Note: the PDK is modified. The flow below ran on ASAP7 with modified .lib files, in which the cells' delays, pin capacitances and power were randomly rescaled. The results are therefore not those of the original ASAP7. The other PDK files (.lef, .gds, wire RC) are unchanged.

`config.mk`:
```
export PLATFORM = asap7
export DESIGN_NAME = counter_mod_n_flat
export DESIGN_NICKNAME = d
export VERILOG_FILES = /design/src/rtl/counter_mod_n_pkg.sv /design/src/rtl/counter_mod_n_if.sv /design/src/rtl/counter_mod_n_prescaler.sv /design/src/rtl/counter_mod_n.sv /design/src/flat_wrapper.sv
export SDC_FILE = /design/constraint.sdc
export NUM_CORES = 1
export LEC_CHECK = 0
export ABC_AREA = 1
export CORE_UTILIZATION = 50
export CORNER = TC
export CTS_CLUSTER_SIZE = 20
export DETAILED_ROUTE_END_ITERATION = 8
export DONT_BUFFER_PORTS = 1
export HOLD_SLACK_MARGIN = 15.0
export PLACE_DENSITY = 0.67
export SYNTH_ARGS = -nofsm -noshare
export SYNTH_HDL_FRONTEND = slang
export SYNTH_HIERARCHICAL = 1
export SYNTH_MINIMUM_KEEP_SIZE = 0
export SYNTH_SLANG_ARGS = --single-unit
export TC_NLDM_LIB_FILES = /design/modified/asap7sc7p5t_AO_RVT_TT_nldm_211120.lib /design/modified/asap7sc7p5t_INVBUF_RVT_TT_nldm_220122.lib /design/modified/asap7sc7p5t_OA_RVT_TT_nldm_211120.lib /design/modified/asap7sc7p5t_SIMPLE_RVT_TT_nldm_211120.lib /design/modified/asap7sc7p5t_SEQ_RVT_TT_nldm_220123.lib
```
`constraint.sdc`:
```
# times in ps, capacitances in fF
create_clock -name i_clk -period 790 [get_ports i_clk]
set_input_delay 158 -clock i_clk [delete_from_list [all_inputs] [get_ports i_clk]]
set_output_delay 158 -clock i_clk [all_outputs]
set_load 1 [all_outputs]
```
`src/rtl/counter_mod_n_pkg.sv`:
```
// Shared constants and helpers for the modulo-N counter family.
package counter_pkg;

  localparam int unsigned MODE_SAT  = 0;
  localparam int unsigned MODE_WRAP = 1;

  localparam logic DIR_UP = 1'b0;
  localparam logic DIR_DN = 1'b1;

  // Prescale counter width; a ratio of 1 still keeps a 1-bit register.
  function automatic int unsigned presc_width(input int unsigned prescale);
    int unsigned w;
    w = (prescale <= 1) ? 1 : $clog2(prescale);
    return w;
  endfunction

endpackage : counter_pkg

```
`src/rtl/counter_mod_n_if.sv`:
```
// Control and status bundle of a counter_mod_n instance.
interface counter_mod_n_if #(
  parameter int unsigned WIDTH = 7
);

  logic             i_en;
  logic             i_dir;
  logic             i_clear;
  logic             i_load;
  logic [WIDTH-1:0] i_load_val;

  logic [WIDTH-1:0] o_value;
  logic             o_at_max;
  logic             o_at_min;
  logic             o_wrap;
  logic             o_step;

  modport slave (
    input  i_en, i_dir, i_clear, i_load, i_load_val,
    output o_value, o_at_max, o_at_min, o_wrap, o_step
  );

  modport master (
    output i_en, i_dir, i_clear, i_load, i_load_val,
    input  o_value, o_at_max, o_at_min, o_wrap, o_step
  );

endinterface : counter_mod_n_if

```
`src/rtl/counter_mod_n_prescaler.sv`:
```
// Counts enabled cycles 0..PRESCALE-1 and flags the cycle that completes a period.
module tick_prescaler
  import counter_pkg::*;
#(
  parameter int unsigned PRESCALE = 1
) (
  input  logic i_clk,
  input  logic i_reset_n,
  input  logic i_en,
  input  logic i_sync_clr,
  output logic o_tick
);

  localparam int unsigned   PW      = presc_width(PRESCALE);
  localparam logic [PW-1:0] PC_LAST = PW'(PRESCALE - 1);

  logic [PW-1:0] pc_q;
  logic [PW-1:0] pc_d;

  assign o_tick = i_en && (pc_q == PC_LAST);

  // Clear wins; a completed period restarts the phase, disabled cycles hold it.
  always_comb begin
    pc_d = pc_q;
    if (i_sync_clr) begin
      pc_d = '0;
    end else if (o_tick) begin
      pc_d = '0;
    end else if (i_en) begin
      pc_d = pc_q + PW'(1);
    end
  end

  always_ff @(posedge i_clk or negedge i_reset_n) begin
    if (!i_reset_n) begin
      pc_q <= '0;
    end else begin
      pc_q <= pc_d;
    end
  end

endmodule : tick_prescaler

```
`src/rtl/counter_mod_n.sv`:
```
// Parametrised modulo-N counter with prescaler, wrap/saturate mode, clear and load.
module counter_mod_n
  import counter_pkg::*;
#(
  parameter int unsigned WIDTH    = 7,
  parameter int unsigned CNT_MAX  = 99,
  parameter int unsigned MODE     = 1,
  parameter int unsigned PRESCALE = 1
) (
  input  logic            i_clk,
  input  logic            i_reset_n,
  counter_mod_n_if.slave  bus
);

  if ((64'(CNT_MAX) >> WIDTH) != 64'd0) begin : g_bad_width
    $fatal(1, "counter_mod_n: CNT_MAX does not fit in WIDTH bits");
  end
  if (CNT_MAX < 1) begin : g_bad_max
    $fatal(1, "counter_mod_n: CNT_MAX must be at least 1");
  end
  if (PRESCALE < 1) begin : g_bad_presc
    $fatal(1, "counter_mod_n: PRESCALE must be at least 1");
  end
  if (MODE > MODE_WRAP) begin : g_bad_mode
    $fatal(1, "counter_mod_n: MODE must be 0 or 1");
  end

  localparam logic [WIDTH-1:0] MAX_V = WIDTH'(CNT_MAX);
  localparam logic             WRAP  = (MODE == MODE_WRAP);

  logic [WIDTH-1:0] value_q,  value_d;
  logic             wrap_q,   wrap_d;
  logic             step_q,   step_d;
  logic             at_max_q, at_min_q;
  logic [WIDTH-1:0] load_clamped;
  logic             tick;

  tick_prescaler #(
    .PRESCALE (PRESCALE)
  ) u_presc (
    .i_clk      (i_clk),
    .i_reset_n  (i_reset_n),
    .i_en       (bus.i_en),
    .i_sync_clr (bus.i_clear | bus.i_load),
    .o_tick     (tick)
  );

  assign load_clamped = (bus.i_load_val > MAX_V) ? MAX_V : bus.i_load_val;

  // Boundary is tested before the arithmetic so no value outside 0..CNT_MAX is formed.
  always_comb begin
    value_d = value_q;
    wrap_d  = 1'b0;
    step_d  = 1'b0;
    if (bus.i_clear) begin
      value_d = '0;
    end else if (bus.i_load) begin
      value_d = load_clamped;
    end else if (tick) begin
      step_d = 1'b1;
      if (bus.i_dir == DIR_UP) begin
        if (value_q < MAX_V) begin
          value_d = value_q + WIDTH'(1);
        end else if (WRAP) begin
          value_d = '0;
          wrap_d  = 1'b1;
        end
      end else begin
        if (value_q != '0) begin
          value_d = value_q - WIDTH'(1);
        end else if (WRAP) begin
          value_d = MAX_V;
          wrap_d  = 1'b1;
        end
      end
    end
  end

  // Boundary flags are decoded from the next value so they land with it.
  always_ff @(posedge i_clk or negedge i_reset_n) begin
    if (!i_reset_n) begin
      value_q  <= '0;
      wrap_q   <= 1'b0;
      step_q   <= 1'b0;
      at_max_q <= 1'b0;
      at_min_q <= 1'b1;
    end else begin
      value_q  <= value_d;
      wrap_q   <= wrap_d;
      step_q   <= step_d;
      at_max_q <= (value_d == MAX_V);
      at_min_q <= (value_d == '0);
    end
  end

  assign bus.o_value  = value_q;
  assign bus.o_wrap   = wrap_q;
  assign bus.o_step   = step_q;
  assign bus.o_at_max = at_max_q;
  assign bus.o_at_min = at_min_q;

endmodule : counter_mod_n

```
`src/flat_wrapper.sv`:
```
// flat-port wrapper written by rule: the top's interface ports become plain ports
module counter_mod_n_flat import counter_pkg::*;
#(
  parameter int unsigned WIDTH    = 7,
  parameter int unsigned CNT_MAX  = 99,
  parameter int unsigned MODE     = 1,
  parameter int unsigned PRESCALE = 1
)
  (i_clk, i_reset_n, bus_i_en, bus_i_dir, bus_i_clear, bus_i_load, bus_i_load_val, bus_o_value, bus_o_at_max, bus_o_at_min, bus_o_wrap, bus_o_step);
  counter_mod_n_if #(.WIDTH(WIDTH)) bus_i ();
  input  logic i_clk;
  input  logic i_reset_n;
  input wire logic [$bits(bus_i.i_en)-1:0] bus_i_en;
  input wire logic [$bits(bus_i.i_dir)-1:0] bus_i_dir;
  input wire logic [$bits(bus_i.i_clear)-1:0] bus_i_clear;
  input wire logic [$bits(bus_i.i_load)-1:0] bus_i_load;
  input wire logic [$bits(bus_i.i_load_val)-1:0] bus_i_load_val;
  output wire logic [$bits(bus_i.o_value)-1:0] bus_o_value;
  output wire logic [$bits(bus_i.o_at_max)-1:0] bus_o_at_max;
  output wire logic [$bits(bus_i.o_at_min)-1:0] bus_o_at_min;
  output wire logic [$bits(bus_i.o_wrap)-1:0] bus_o_wrap;
  output wire logic [$bits(bus_i.o_step)-1:0] bus_o_step;
  assign bus_i.i_en = bus_i_en;
  assign bus_i.i_dir = bus_i_dir;
  assign bus_i.i_clear = bus_i_clear;
  assign bus_i.i_load = bus_i_load;
  assign bus_i.i_load_val = bus_i_load_val;
  assign bus_o_value = bus_i.o_value;
  assign bus_o_at_max = bus_i.o_at_max;
  assign bus_o_at_min = bus_i.o_at_min;
  assign bus_o_wrap = bus_i.o_wrap;
  assign bus_o_step = bus_i.o_step;
  counter_mod_n #(.WIDTH(WIDTH), .CNT_MAX(CNT_MAX), .MODE(MODE), .PRESCALE(PRESCALE)) u_core (.i_clk(i_clk), .i_reset_n(i_reset_n), .bus(bus_i));
endmodule
```
`asap7_excerpts/config.mk`:
```
# Excerpt of asap7/config.mk
# The design's config.mk overrides what is set with ?=.
export DONT_USE_CELLS          = *x1p*_ASAP7* *xp*_ASAP7*
export DONT_USE_CELLS          += SDF* ICG*
export IO_PLACER_H             ?= M4
export IO_PLACER_V             ?= M5
export MIN_ROUTING_LAYER       ?= M2
export MIN_CLK_ROUTING_LAYER   ?= M4
export MAX_ROUTING_LAYER       ?= M7
```
`asap7_excerpts/tech.lef`:
```
# Excerpt of asap7/lef/asap7_tech_1x_201209.lef
LAYER M2
  TYPE ROUTING ;
  DIRECTION HORIZONTAL ;
  WIDTH 0.018 ;
  PITCH 0.045 0.036 ;
END M2
LAYER M3
  TYPE ROUTING ;
  DIRECTION VERTICAL ;
  PITCH 0.036 ;
  WIDTH 0.018 ;
END M3
LAYER M4
  TYPE ROUTING ;
  DIRECTION HORIZONTAL ;
  PITCH 0.048 ;
  WIDTH 0.024 ;
END M4
LAYER M5
  TYPE ROUTING ;
  DIRECTION VERTICAL ;
  PITCH 0.048 ;
  WIDTH 0.024 ;
END M5
LAYER M6
  TYPE ROUTING ;
  DIRECTION HORIZONTAL ;
  PITCH 0.064 ;
  WIDTH 0.032 ;
END M6
LAYER M7
  TYPE ROUTING ;
  DIRECTION VERTICAL ;
  PITCH 0.064 ;
  WIDTH 0.032 ;
  TYPE ROUTING ;
  DIRECTION VERTICAL ;
END M7
# Excerpt of asap7/lef/asap7sc7p5t_28_R_1x_220121a.lef
SITE asap7sc7p5t
  CLASS CORE ;
  SIZE 0.054 BY 0.270 ;
END asap7sc7p5t
```
`asap7_excerpts/setRC.tcl`:
```
# Excerpt of asap7/setRC.tcl
# Resistance in kohm and capacitance in fF, per um of wire. Final timing uses extracted values instead.
set_layer_rc -layer M2 -resistance 4.62311E-02 -capacitance 1.84542E-01
set_layer_rc -layer M3 -resistance 3.63251E-02 -capacitance 1.53955E-01
set_layer_rc -layer M4 -resistance 2.03083E-02 -capacitance 1.89434E-01
set_layer_rc -layer M5 -resistance 1.93005E-02 -capacitance 1.71593E-01
set_layer_rc -layer M6 -resistance 1.18619E-02 -capacitance 1.76146E-01
set_layer_rc -layer M7 -resistance 1.25311E-02 -capacitance 1.47030E-01
set_wire_rc -signal -resistance 3.23151E-02 -capacitance 1.73323E-01
set_wire_rc -clock -resistance 5.13971E-02 -capacitance 1.44549E-01
```
`asap7_excerpts/modified/cells.lib`:
```
/* Modified .lib (not the original ASAP7 values) */
/* An excerpt, not the whole library; the values are the modified ones that the flow read. Cells:
   for some kinds of gate, the type with the most total area after synthesis of run 1. Some cells of
   the worst setup path after synthesis of run 1 are included. Some of that path's arcs have their
   delay table, with only the index points near the path's slews and loads. Of an arc's conditions,
   only those that set its delay on the path are kept. Further tables are examples, with their first
   few index points only. Units and nominal conditions, the same in each file, are given once.
   Everything else is left out. */
/* /design/modified/asap7sc7p5t_AO_RVT_TT_nldm_211120.lib (modified) */
library (asap7sc7p5t_AO_RVT_TT_nldm_211120) {
  delay_model : table_lookup;
  capacitive_load_unit (1,ff);
  leakage_power_unit : "1pW";
  time_unit : "1ps";
  voltage_unit : "1V";
  input_threshold_pct_fall : 50;
  input_threshold_pct_rise : 50;
  nom_voltage : 0.7;
  output_threshold_pct_fall : 50;
  output_threshold_pct_rise : 50;
  slew_lower_threshold_pct_fall : 10;
  slew_lower_threshold_pct_rise : 10;
  slew_upper_threshold_pct_fall : 90;
  slew_upper_threshold_pct_rise : 90;
  lu_table_template (delay_template_7x7_x1) {
    variable_1 : input_net_transition;
    variable_2 : total_output_net_capacitance;
  }
  cell (AO21x1_ASAP7_75t_R) {
    area : 0.08748;
    leakage_power () {
      value : 256.013;
    }
    pin (Y) {
      direction : output;
      function : "(A1 * A2) + (B)";
      max_capacitance : 46.08;
    }
    pin (A1) {
      direction : input;
      capacitance : 0.405898;
    }
    pin (A2) {
      direction : input;
      capacitance : 0.416115;
    }
    pin (B) {
      direction : input;
      capacitance : 0.416638;
    }
  }
  cell (AOI21x1_ASAP7_75t_R) {
    area : 0.11664;
    pin (Y) {
      direction : output;
      function : "(!A1 * !B) + (!A2 * !B)";
      max_capacitance : 23.04;
      timing () {
        related_pin : "B";
        timing_sense : negative_unate;
        timing_type : combinational;
        when : "(A1 * !A2)";
        cell_fall (delay_template_7x7_x1) {
          index_1 ("40, 80");
          index_2 ("0.72, 1.44, 2.88, 5.76");
          values ( \
            "23.2811, 29.0265, 37.9808, 52.1117", \
            "30.8187, 38.6512, 51.0256, 70.0067" \
          );
        }
      }
    }
    pin (A1) {
      direction : input;
      capacitance : 0.81214;
    }
    pin (A2) {
      direction : input;
      capacitance : 0.703201;
    }
    pin (B) {
      direction : input;
      capacitance : 0.82809;
    }
  }
}
/* /design/modified/asap7sc7p5t_INVBUF_RVT_TT_nldm_220122.lib (modified) */
library (asap7sc7p5t_INVBUF_RVT_TT_nldm_211120) {
  lu_table_template (delay_template_7x7_x1) {
    variable_1 : input_net_transition;
    variable_2 : total_output_net_capacitance;
  }
  cell (BUFx2_ASAP7_75t_R) {
    area : 0.0729;
    pin (Y) {
      direction : output;
      function : "A";
      max_capacitance : 92.16;
      timing () {
        related_pin : "A";
        timing_sense : positive_unate;
        timing_type : combinational;
        cell_fall (delay_template_7x7_x1) {
          index_1 ("5, 10, 20");
          index_2 ("2.88, 5.76");
          values ( \
            "27.1123, 33.7434", \
            "29.2631, 35.895", \
            "33.7921, 40.3395" \
          );
        }
      }
    }
    pin (A) {
      direction : input;
      capacitance : 0.395366;
    }
  }
  cell (BUFx3_ASAP7_75t_R) {
    area : 0.08748;
    leakage_power () {
      value : 419.504;
    }
    pin (Y) {
      direction : output;
      function : "A";
      max_capacitance : 92.16;
    }
    pin (A) {
      direction : input;
      capacitance : 0.465897;
    }
  }
  cell (INVx1_ASAP7_75t_R) {
    area : 0.04374;
    leakage_power () {
      value : 71.1107;
    }
    pin (Y) {
      direction : output;
      function : "!A";
      max_capacitance : 46.08;
      timing () {
        related_pin : "A";
        timing_sense : negative_unate;
        timing_type : combinational;
        cell_rise (delay_template_7x7_x1) {
          index_1 ("10, 20, 40, 80");
          index_2 ("1.44, 2.88, 5.76");
          values ( \
            "15.1007, 22.5068, 37.3594", \
            "19.8492, 27.514, 42.1948", \
            "26.9082, 36.7069, 51.9505", \
            "36.5603, 50.3629, 70.6155" \
          );
        }
      }
    }
    pin (A) {
      direction : input;
      capacitance : 0.51454;
    }
  }
}
/* /design/modified/asap7sc7p5t_OA_RVT_TT_nldm_211120.lib (modified) */
library (asap7sc7p5t_OA_RVT_TT_nldm_211120) {
  lu_table_template (delay_template_7x7_x1) {
    variable_1 : input_net_transition;
    variable_2 : total_output_net_capacitance;
  }
  cell (OA21x2_ASAP7_75t_R) {
    area : 0.10206;
    leakage_power () {
      value : 432.107;
    }
    pin (Y) {
      direction : output;
      function : "(A1 * B) + (A2 * B)";
      max_capacitance : 92.16;
      timing () {
        related_pin : "A1";
        timing_sense : positive_unate;
        timing_type : combinational;
        cell_rise (delay_template_7x7_x1) {
          index_1 ("5, 10");
          index_2 ("1.44, 2.88, 5.76");
          values ( \
            "32.3937, 38.0576, 47.888", \
            "34.7295, 40.3894, 50.2077" \
          );
        }
      }
    }
    pin (A1) {
      direction : input;
      capacitance : 0.560231;
    }
    pin (A2) {
      direction : input;
      capacitance : 0.59074;
    }
    pin (B) {
      direction : input;
      capacitance : 0.578381;
    }
  }
}
/* /design/modified/asap7sc7p5t_SIMPLE_RVT_TT_nldm_211120.lib (modified) */
library (asap7sc7p5t_SIMPLE_RVT_TT_nldm_211120) {
  lu_table_template (delay_template_7x7_x1) {
    variable_1 : input_net_transition;
    variable_2 : total_output_net_capacitance;
  }
  power_lut_template (power_template_7x7_x1) {
    variable_1 : input_transition_time;
    variable_2 : total_output_net_capacitance;
  }
  cell (AND3x1_ASAP7_75t_R) {
    area : 0.08748;
    leakage_power () {
      value : 237.794;
    }
    pin (Y) {
      direction : output;
      function : "(A * B * C)";
      max_capacitance : 46.08;
      timing () {
        related_pin : "A";
        timing_sense : positive_unate;
        timing_type : combinational;
        cell_rise (delay_template_7x7_x1) {
          index_1 ("5, 10, 20");
          index_2 ("0.72, 1.44, 2.88");
          values ( \
            "38.5496, 45.2067, 56.5914", \
            "40.8302, 47.5705, 58.8245", \
            "45.8746, 52.4211, 63.7859" \
          );
        }
      }
    }
    pin (A) {
      direction : input;
      capacitance : 0.542575;
    }
    pin (B) {
      direction : input;
      capacitance : 0.508774;
    }
    pin (C) {
      direction : input;
      capacitance : 0.508107;
    }
  }
  cell (NAND2x1_ASAP7_75t_R) {
    area : 0.08748;
    leakage_power () {
      value : 185.208;
    }
    pin (Y) {
      direction : output;
      function : "(!A) + (!B)";
      max_capacitance : 46.08;
      internal_power () {
        related_pin : "B";
        rise_power (power_template_7x7_x1) {
          index_1 ("5, 10");
          index_2 ("0.72, 1.44");
          values ( \
            "0.174506, 0.181447", \
            "0.16764, 0.173079" \
          );
        }
      }
    }
    pin (A) {
      direction : input;
      capacitance : 0.663423;
    }
    pin (B) {
      direction : input;
      capacitance : 0.663522;
    }
  }
  cell (NAND3x1_ASAP7_75t_R) {
    area : 0.16038;
    pin (Y) {
      direction : output;
      function : "(!A) + (!B) + (!C)";
      max_capacitance : 46.08;
      timing () {
        related_pin : "C";
        timing_sense : negative_unate;
        timing_type : combinational;
        cell_fall (delay_template_7x7_x1) {
          index_1 ("20, 40, 80");
          index_2 ("0.72, 1.44, 2.88");
          values ( \
            "14.4308, 17.1326, 22.2254", \
            "17.2433, 20.293, 25.8946", \
            "20.6369, 24.4631, 31.1199" \
          );
        }
      }
    }
    pin (A) {
      direction : input;
      capacitance : 0.866699;
    }
    pin (B) {
      direction : input;
      capacitance : 0.844421;
    }
    pin (C) {
      direction : input;
      capacitance : 0.80936;
    }
  }
  cell (NOR2x1_ASAP7_75t_R) {
    area : 0.08748;
    leakage_power () {
      value : 154.278;
    }
    pin (Y) {
      direction : output;
      function : "(!A * !B)";
      max_capacitance : 46.08;
      internal_power () {
        related_pin : "B";
        rise_power (power_template_7x7_x1) {
          index_1 ("5, 10");
          index_2 ("0.72, 1.44, 2.88");
          values ( \
            "0.326156, 0.332548, 0.337141", \
            "0.315815, 0.325651, 0.328379" \
          );
        }
      }
    }
    pin (A) {
      direction : input;
      capacitance : 0.720979;
    }
    pin (B) {
      direction : input;
      capacitance : 0.73237;
    }
  }
  cell (NOR2x2_ASAP7_75t_R) {
    area : 0.1458;
    pin (Y) {
      direction : output;
      function : "(!A * !B)";
      max_capacitance : 92.16;
      timing () {
        related_pin : "A";
        timing_sense : negative_unate;
        timing_type : combinational;
        cell_rise (delay_template_7x7_x1) {
          index_1 ("10, 20, 40");
          index_2 ("1.44, 2.88");
          values ( \
            "15.9606, 20.2082", \
            "19.4316, 24.1758", \
            "24.0643, 29.7595" \
          );
        }
      }
    }
    pin (A) {
      direction : input;
      capacitance : 1.39017;
    }
    pin (B) {
      direction : input;
      capacitance : 1.4766;
    }
  }
  cell (OR3x1_ASAP7_75t_R) {
    area : 0.08748;
    leakage_power () {
      value : 184.731;
    }
    pin (Y) {
      direction : output;
      function : "(A) + (B) + (C)";
      max_capacitance : 46.08;
      timing () {
        related_pin : "A";
        timing_sense : positive_unate;
        timing_type : combinational;
        cell_rise (delay_template_7x7_x1) {
          index_1 ("5, 10, 20");
          index_2 ("0.72, 1.44, 2.88");
          values ( \
            "21.1545, 26.0204, 35.2673", \
            "23.8188, 28.6755, 37.9371", \
            "28.3901, 33.2585, 42.5303" \
          );
        }
      }
    }
    pin (A) {
      direction : input;
      capacitance : 0.567849;
    }
    pin (B) {
      direction : input;
      capacitance : 0.53094;
    }
    pin (C) {
      direction : input;
      capacitance : 0.531214;
    }
  }
  cell (TIEHIx1_ASAP7_75t_R) {
    area : 0.04374;
    leakage_power () {
      value : 0.964516;
    }
    pin (H) {
      direction : output;
      function : "1";
    }
  }
  cell (XOR2x2_ASAP7_75t_R) {
    area : 0.16038;
    leakage_power () {
      value : 586.273;
    }
    pin (Y) {
      direction : output;
      function : "(A * !B) + (!A * B)";
      max_capacitance : 92.16;
      timing () {
        related_pin : "A";
        timing_sense : positive_unate;
        timing_type : combinational;
        when : "!B";
        cell_rise (delay_template_7x7_x1) {
          index_1 ("5, 10, 20");
          index_2 ("1.44, 2.88");
          values ( \
            "33.5961, 39.2939", \
            "35.3554, 41.0493", \
            "38.6176, 44.2849" \
          );
        }
      }
    }
    pin (A) {
      direction : input;
      capacitance : 0.672211;
    }
    pin (B) {
      direction : input;
      capacitance : 0.709583;
    }
  }
}
/* /design/modified/asap7sc7p5t_SEQ_RVT_TT_nldm_220123.lib (modified) */
library (asap7sc7p5t_SEQ_RVT_TT_nldm_220123) {
  lu_table_template (delay_template_7x7) {
    variable_1 : input_net_transition;
    variable_2 : total_output_net_capacitance;
  }
  power_lut_template (passive_power_template_7x1) {
    variable_1 : input_transition_time;
  }
  cell (DFFASRHQNx1_ASAP7_75t_R) {
    area : 0.37908;
    leakage_power () {
      value : 455.917;
    }
    pin (QN) {
      direction : output;
      function : "IQN";
      max_capacitance : 46.08;
      timing () {
        related_pin : "CLK";
        timing_sense : non_unate;
        timing_type : rising_edge;
        cell_rise (delay_template_7x7) {
          index_1 ("5, 10, 20");
          index_2 ("0.72, 1.44, 2.88");
          values ( \
            "76.4161, 84.1442, 96.8524", \
            "78.9859, 86.7114, 99.4283", \
            "83.9855, 91.7368, 104.44" \
          );
        }
      }
    }
    pin (CLK) {
      direction : input;
      capacitance : 0.421238;
      internal_power () {
        when : "(!D * !RESETN * !SETN * !QN)";
        rise_power (passive_power_template_7x1) {
          index_1 ("5, 10, 20");
          values ( \
            "0.221622, 0.21921, 0.215159" \
          );
        }
      }
    }
    pin (D) {
      direction : input;
      capacitance : 0.511128;
    }
    pin (RESETN) {
      direction : input;
      capacitance : 0.673209;
    }
    pin (SETN) {
      direction : input;
      capacitance : 0.9823;
    }
    ff (IQN,IQNN) {
      clear : "!SETN";
      clocked_on : "CLK";
      next_state : "!D";
      preset : "!RESETN";
    }
  }
}
```
(results with the modified .lib)
# The excerpt's cells in the synthesized netlist of run 1
# synth_cell_usage
cell_type,count,area_um2
DFFASRHQNx1,12,4.549
NAND2x1,49,4.287
NAND3x1,16,2.566
NOR2x1,14,1.225
INVx1,23,1.006
NOR2x2,5,0.729
OA21x2,5,0.510
XOR2x2,3,0.481
AO21x1,4,0.350
AOI21x1,3,0.350
BUFx3,3,0.262
OR3x1,3,0.262
BUFx2,2,0.146
AND3x1,1,0.087
TIEHIx1,2,0.087
other types (7),22,2.318
total,167,19.216

# Cell delays on the worst setup path before layout of run 1
# OpenSTA, ideal clock, no wires.
# synth_launch
path_type,input-to-reg
port_arrival_ps,158.0
# synth_arcs
cell_type,arc,edge_in_out,input_slew_ps,load_cap_fF,arc_delay_ps,out_arrival_ps
BUFx2,A->Y,fall->fall,0.0,4.32,28.3,186.3
INVx1,A->Y,fall->rise,23.9,3.15,30.7,216.9
AOI21x1,B->Y,rise->fall,41.8,2.69,37.4,254.3
NAND2x1,B->Y,fall->rise,43.5,0.81,22.9,277.2
NAND3x1,C->Y,rise->fall,24.5,0.66,14.8,292.1
NAND2x1,B->Y,fall->rise,17.6,1.37,18.8,310.9
NAND2x2,B->Y,rise->fall,23.2,1.90,14.3,325.1
NOR2x2,A->Y,fall->rise,16.2,1.53,18.4,343.6
NAND3x1,A->Y,rise->fall,20.1,1.47,16.2,359.8
NOR2x2,B->Y,fall->rise,20.7,0.51,14.9,374.7
# synth_path_end
arrival_ps,374.7
required_time_ps,752.5
slack_ps,377.9

(results with the modified .lib)
==> qor.yml, run 1 <==
cts_root_buf: "BUFx2"
synth_area_um2: 19.22
yosys.area.top_type: "DFFASRHQNx1"
crit_path_end: "u_core/bus.o_at_min"
power_frac_comb: 0.405
timing.critical_path.mode_cell: "NAND2x1"
slew_violations: 0
fin_crit_ps: 448.5
final_nets: 188
dr.pass1.iters: 4
r2r_end: "u_core/bus.o_at_min"
yosysUniqueCellTypes: 22
end_kind: "flop"
num_antenna_cells: 0
final_layout_size_suffix_gt1_frac: 0.1782
skew_ps: 2.801
overflow: 0
dpl.cell_count: 214
place_area_um2: 20.27
route.detailed.drc: 0
die_w_um: 8.199
critical_path_arrival_ps: 494
clk_latency_ps: 50
critPathMaxStageDelay_ps: 134
finalCritPeriodShare: 0.5677
internal-power_mw: 0.02745
startpoint: "u_core/bus.o_value[0]"
grt_pass1_wl_um: 528
dieArea_um2: 67.22
finalSetupTns_ps: 0
vias_per_cell: 5.711
ios: 24
synthTopCellsByArea: "DFFASRHQNx1, NAND2x1, NAND3x1, NOR2x1, INVx1"
stdcell_count: 218
grt_pass1_vias: 1203
core_area_um2: 36.57
status: "completed"
start_util: 0.5255
final-setup-viol-count: 0
pwr-share-seq: 0.284
required_ps: 835
ant_nets: 0
p_sw_mw: 0.01741
dpl_worst_slack_ps: 344.1
ys_ff_latch: 12
drv_cap: 0
grt_max_degree: 13
rsz0062_at_grt: "no"
drtIter0Drc: 31
vdd.ir_drop.worst_uv: 652.0
cts_hold_buf: 0
cts_buffers: 3
finalHoldViolCount: 0
place_hpwl_um: 270.6
ys_seq_area_frac: 0.2367
h-tree-depth: 1
clock_power_share: 0.311
max_freq_mhz: 2230
vias: 1245
cts.sinks: 12
async_flop_share: 1.000
wire_per_inst_um: 1.440
worstSetupPathType: "reg2reg"
swShare: 0.3879
rows: 22
routabilityCongestion: 0.5100
leakage_nw: 22.61
grt_use_total: 0.06167
portBuffers: 0
cts_setup_buffers: 0
finish.instance_area_um2: 20.63
synth_cells: 167
netlist_top_cells_count: "NAND2x1, INVx1, NAND3x1"
cts_tree: "done"
fp.dieH_um: 8.199
worst_slack_ps: 341.5
rr_worst_depth: 11
area_delta_synth_final_pct: 7.362
crit_fanout: 6
powerDensity_nw_per_um2: 2175
reg2reg_slack_ps: 342
cpMaxStageDelayCell: "DFFASRHQNx1"
synth_top_area_share: 0.2367
start_kind: "flop"
path_clk_slew_ps: 26
cts.repair.resized: 0
tightestPinTransition_ps: 110.8
worstReg2RegStart: "u_core/bus.o_value[0]"
synth.avg_cell_area_um2: 0.1151
ys_warn_count: 34
hold_path_class: "in2async"
wirelength_um: 314
yosysMostFrequentCell: "NAND2x1"
crit_chain: "NOR2x2, OAI21x1, NAND2x1, NAND2x1, NAND2x1, NAND2x1, NAND2x1, NAND2x1, NOR2x1, NAND2x1, NOR2x2"
synthFlopType: "DFFASRHQNx1"
cts_buffer_depth: 2
maxSlewHeadroom: 0.6538
==> power groups by stage <==
| stage | clock network (mW) | logic [mW] | registers, mW |
|---|---|---|---|
| floorplan | 0 | 0.0192 | 0.0117 |
| detailed placement | 0 | 0.0183 | 0.0131 |
| finish | 0.0139 | 0.0182 | 0.0128 |
| CTS | 0.0142 | 0.0183 | 0.0128 |
| global route | 0.0149 | 0.0193 | 0.0129 |
| global placement | 0 | 0.0181 | 0.0131 |
==> routing by layer <==
layer	global-route usage	routed length, um
M2	0.1302	116
M3	0.1268	153
M4	0.02150	30
M5	0.02255	14
M6	0	0
M7	0	0
==> logic make-up (layout without fill, tap and decap cells) <==
kind of cell,count (synthesis),in the layout,synth area share
flip-flops,12,12,0.2367
XOR/XNOR,3,3,0.02504
other,2,12,0.004552
AND/OR/NAND/NOR,95,95,0.5311
AO/OA/AOI/OAI,16,16,0.08725
buffers and inverters,39,36,0.1153
==> worst min-delay path by stage <==
stage / from / endpoint / slack [ps] / depth (start not counted)
after floorplan: u_core/u_presc/pc_q / u_core/u_presc/pc_q / 84 / 1
after global placement: u_core/u_presc/pc_q / u_core/u_presc/pc_q / 87 / 1
after detailed placement: u_core/u_presc/pc_q / u_core/u_presc/pc_q / 90 / 1
after CTS: i_reset_n / u_core/bus.o_at_min / 55 / 0
after global routing: i_reset_n / u_core/bus.o_at_min / 53 / 0
final: i_reset_n / u_core/bus.o_at_min / 58 / 0
==> metrics by stage <==
step	total power [mW]	util	hold slack (ps)
after floorplan	0.03090	-	84.45
after global routing	0.04708	0.5642	52.90
after detailed placement	0.03138	0.5542	90.33
after global placement	0.03118	0.5542	86.77
after CTS	0.04531	0.5642	54.62
final	0.04488	0.5642	57.96
==> registers in the layout, summed over array words and instances (netlist names) <==
register and cells:
u_core/u_presc/pc_q 1, u_core/bus.o_at_min 1, u_core/bus.o_value 7, u_core/bus.o_wrap 1
u_core/bus.o_at_max 1, u_core/bus.o_step 1
==> critical path, delay by kind of cell, from the launching register on <==
kind             cells  cell delay (ps)
AND/OR/NAND/NOR     10              240
flip-flops           1              134
AO/OA/AOI/OAI        1               67
==> layout by cell type (no fill, tap or decap) <==
master and n:
DFFASRHQNx1 12, AND3x1 1, OA21x2 5, BUFx2 3
XOR2x2 3, NOR2x2 5, OR3x1 3, OAI21x1 4
INVx1 23, INVx2 8, NAND3x1 16, BUFx6f 1
AOI21x1 3, AO21x1 4, NOR2x1 14, TIEHIx1 12
NOR3x1 2, NAND2x1 49, NAND2x2 5, INVx3 1
==> layout make-up <==
type                    count  area (um2)
clock buffers               4      0.3645
fillers                   209       15.94
inverters                  32       1.545
multi-input cells         114       12.36
flip-flops and latches     12       4.549
well taps                  44       1.283
tie cells                  12      0.5249
No activity file was read; power rests on OpenSTA's default activity.
==> run 2: changes to the inputs <==
- clock period: 790 -> 450 ps (I/O delays scaled with it)
(results with the modified .lib)
==> run 2 against run 1 <==
Sequential cell count did not move. Critical path depth fell by 1. Largest power group unchanged. Sequential power rose by 70%. Cell count rose by 2.3%. Critical endpoint unchanged. Clock power rose by 74%. First-iteration DRC count fell by 45%.
==> qor.yml, run 2 (same netlist as run 1, synthesis figures left out) <==
cts_setup_buffers: 0
num_antenna_cells: 0
dieArea_um2: 67.22
fp.dieH_um: 8.199
clk_latency_ps: 50
rows: 22
fillers: 219
layout_commonest_cell: "NAND2x1"
drtIter0Drc: 17
fin_crit_ps: 423.3
vdd.ir_drop.worst_uv: 1544
ant_nets: 0
whs_ps: 24.33
vias_per_cell: 5.417
place_hpwl_um: 267
final-setup-viol-count: 0
leakage_nw: 23.87
dr.pass1.iters: 2
grt_max_degree: 13
critPathMaxStageDelay_ps: 131
powerDensity_nw_per_um2: 3827
cts_buffer_depth: 2
critical_path_arrival_ps: 469
largest_register_ffs: 7
vias: 1208
final_layout_size_suffix_gt1_frac: 0.2011
end_kind: "flop"
tightestPinTransition_ps: 103.8
wirelength_um: 307
skew_ps: 3.030
crit_fanout: 6
cpMaxStageDelayCell: "DFFASRHQNx1"
area_delta_synth_final_pct: 9.562
mostFrequentLayoutCells: "NAND2x1, INVx1, NAND3x1, NOR2x1"
cts_buffers: 3
grt_pass1_wl_um: 523
h-tree-depth: 1
required_ps: 495
worstSetupPathType: "reg2reg"
ios: 24
finalPower_mw: 0.08056
slew_violations: 0
finalCritPeriodShare: 0.9408
max_freq_mhz: 2362
die_w_um: 8.199
wire_per_inst_um: 1.377
rsz0062_at_grt: "no"
final_nets: 193
core_area_um2: 36.57
grt_pass1_vias: 1200
path_clk_slew_ps: 26
start_kind: "flop"
maxSlewHeadroom: 0.6757
finalSetupTns_ps: 0
place_area_um2: 20.62
overflow: 0
status: "completed"
finalHoldViolCount: 0
drv_cap: 0
cts.sinks: 12
grt_use_total: 0.06024
cts_tree: "done"
cts_root_buf: "BUFx2"
hold_path_class: "in2async"
portBuffers: 0
crit_chain: "NAND2x2, NOR2x2, AOI21x1, NAND2x1, NAND3x1, NAND2x1, NAND2x2, NOR2x2, NAND2x1, NOR2x2"
finish.instance_area_um2: 21.05
start_util: 0.5255
route.detailed.drc: 0
routabilityCongestion: 0.5062
## run 2: cell types whose count changed in the layout (fill, tap and decap cells not counted), sizes merged
cell	delta
BUF	+5
## run 2: critical path, delay by kind of cell (launching register included)
family / cells / cell delay (ps)
AO/OA/AOI/OAI: 1 / 51
flip-flops: 1 / 131
AND/OR/NAND/NOR: 9 / 233
## run 2: layout make-up
type	instances	area, um2	area share
clock buffers	4	0.3645	0.01731
inverters	32	1.545	0.07341
multi-input cells	114	12.36	0.5873
flip-flops and latches	12	4.549	0.2161
well taps	44	1.283	0.06094
tie cells	12	0.5249	0.02493
repair buffers	5	0.4228	0.02008
## run 2: power breakdown
group	switching [mW]	internal, mW	leakage [nW]	total, mW
Sequential	0.00287	0.0189	2.91	0.0218
Clock	0.00917	0.0151	0.839	0.0242
Combinational	0.0190	0.0155	20.1	0.0345
Total	0.0311	0.0495	23.9	0.0806
## run 2: final timing paths
path	slack (ps)	depth (start not counted)	startpoint	to
min	24	1	i_reset_n	u_core/bus.o_value[1]
max reg2reg	27	10	u_core/bus.o_value[1]	u_core/bus.o_at_min
max in group asynchronous	371	1	i_reset_n	u_core/bus.o_at_min
max	27	10	u_core/bus.o_value[1]	u_core/bus.o_at_min
min in group i_clk	28	1	bus_i_en	u_core/u_presc/pc_q
min reg2reg	86	1	u_core/u_presc/pc_q	u_core/u_presc/pc_q
## run 2: timing repair
item | in CTS | in global routing
hold buffers | 1 | 0
hold endpoints to repair | 12 | 0
resized for setup | 0 | 0
## run 2: stage by stage
| step | worst slack (ps) | util | cells |
|---|---|---|---|
| 2_1_floorplan | 57.52 | - | 177 |
| 3_3_place_gp | 34.07 | 0.5638 | 218 |
| 3_5_place_dp | 30.15 | 0.5638 | 218 |
| 4_1_cts | 26.52 | 0.5758 | 223 |
| 5_1_grt | 7.566 | 0.5758 | 223 |
| 6_report | 26.66 | 0.5758 | 223 |
## run 2: metal layers
| metal | vias up | global-route usage | wire (um) |
|---|---|---|---|
| M7 | - | 0 | 0 |
| M6 | 0 | 0 | 0 |
| M5 | 0 | 0.01546 | 9 |
| M4 | 10 | 0.02396 | 26 |
| M3 | 51 | 0.1320 | 153 |
| M2 | 638 | 0.1206 | 117 |
| M1 | 509 | - | - |
==> run 3: changes to the inputs <==
- PLACE_DENSITY: 0.67 -> 0.65
(results with the modified .lib)
==> run 3 against run 2 <==
Register-to-register slack better by 3 ps. First-iteration DRC count is 140% higher. Largest cell class unchanged. Highest routed layer unchanged. Clock skew is 0.66 ps higher.
==> qor.yml, run 3 (same netlist as run 1, synthesis figures left out) <==
drt-m2-wl_um: 126
start_kind: "flop"
largest_register_ffs: 7
stdcell_count: 223
route.detailed.drc: 0
drtIter0Drc: 40
place_hpwl_um: 274.3
critPathMaxStageDelay_ps: 129
final-setup-viol-count: 0
cpMaxStageDelayCell: "DFFASRHQNx1"
rr_worst_depth: 11
vdd.ir_drop.worst_uv: 1172
hold_path_class: "in2async"
slew_violations: 0
finalSetupTns_ps: 0
ant_nets: 0
regArea_um2: 4.549
cts_hold_buf: 1
multi_input_area_um2: 12.36
dieArea_um2: 67.22
cts_buffers: 3
routabilityCongestion: 0.4971
utilization: 0.5758
cts.repair.resized: 0
mostFrequentLayoutCells: "NAND2x1, INVx1, NAND3x1, NOR2x1"
crit_chain: "NOR2x2, OAI21x1, NAND2x1, NAND2x1, NAND2x1, NAND2x1, NAND2x1, NAND2x1, NOR2x1, NAND2x1, NOR2x2"
skew_ps: 3.695
wire_per_inst_um: 1.448
tightestPinTransition_ps: 105.4
status: "completed"
worstReg2RegStart: "u_core/bus.o_value[1]"
layout_commonest_cell: "NAND2x1"
ios: 24
r2r_end: "u_core/bus.o_at_min"
vias_per_cell: 5.632
finalHoldViolCount: 0
grt_max_degree: 13
cts_setup_buffers: 0
fp.dieH_um: 8.199
end_kind: "flop"
drv_cap: 0
cts.sinks: 12
worstSetupPathType: "reg2reg"
reg2reg_slack_ps: 30
powerDensity_nw_per_um2: 3838
dr.pass1.iters: 4
m4_length_um: 27
final_nets: 193
fillers: 200
grt_pass1_vias: 1172
cts_buffer_depth: 2
vias: 1256
fin_crit_ps: 419.9
dpl.cell_count: 218
crit_fanout: 6
cts_root_buf: "BUFx2"
path_clk_slew_ps: 27
portBuffers: 0
finalCritPeriodShare: 0.9331
die_w_um: 8.199
rows: 22
rsz0062_at_grt: "no"
grt_pass1_wl_um: 530
core_area_um2: 36.57
critical_path_arrival_ps: 466
max_freq_mhz: 2382
start_util: 0.5255
overflow: 0
whs_ps: 23.34
final_layout_size_suffix_gt1_frac: 0.2011
h-tree-depth: 1
maxSlewHeadroom: 0.6708
leakage_nw: 23.87
clk_latency_ps: 51
m3WireLength_um: 155
cts_tree: "done"
wirelength_um: 323
num_antenna_cells: 0
area_delta_synth_final_pct: 9.562
timing.critical_path.mode_cell: "NAND2x1"
required_ps: 497
grt_use_total: 0.06265
run 3: stage by stage:
step           total power, mW  instance area, um2  setup slack, ps
2_1_floorplan          0.05424               19.65            57.52
3_3_place_gp           0.05606               20.62            34.50
3_5_place_dp           0.05637               20.62            32.29
4_1_cts                0.08145               21.05            29.54
5_1_grt                0.08485               21.05            9.115
6_report               0.08081               21.05            30.10
run 3: area by class of cell:
type	count	area share
Sequential cell	12	0.2161
Tap cell	44	0.06094
Tie cell	12	0.02493
Timing Repair Buffer	5	0.02008
Multi-Input combinational cell	114	0.5873
Clock buffer	4	0.01731
Inverter	32	0.07341
run 3: worst max path at each step:
stage / startpoint / end / slack (ps) / cells past startpoint
6_report: u_core/bus.o_value[1] / u_core/bus.o_at_min / 30 / 11
5_1_grt: u_core/bus.o_value[1] / u_core/bus.o_at_min / 9 / 11
4_1_cts: u_core/bus.o_value[1] / u_core/bus.o_at_min / 30 / 11
3_5_place_dp: u_core/bus.o_value[1] / u_core/bus.o_at_max / 32 / 10
3_3_place_gp: u_core/bus.o_value[1] / u_core/bus.o_at_min / 35 / 10
2_1_floorplan: u_core/bus.o_value[1] / u_core/bus.o_at_max / 58 / 10
run 3: power breakdown:
part	total (mW)	internal, mW	switching [mW]
clock network	0.0244	0.0151	0.00932
registers	0.0218	0.0189	0.00289
logic	0.0346	0.0155	0.0191
run 3: per-layer routing:
layer  track usage  share of wire
M3          0.1244           0.48
M7               0              0
M4         0.02641          0.084
M6               0              0
M5         0.02384          0.040
M2          0.1326           0.39
run 3: critical path: cells and delay by family (launching register included):
| kind | cells | cell delay, ps |
|---|---|---|
| compound gates | 1 | 60 |
| flops | 1 | 129 |
| simple gates | 10 | 225 |
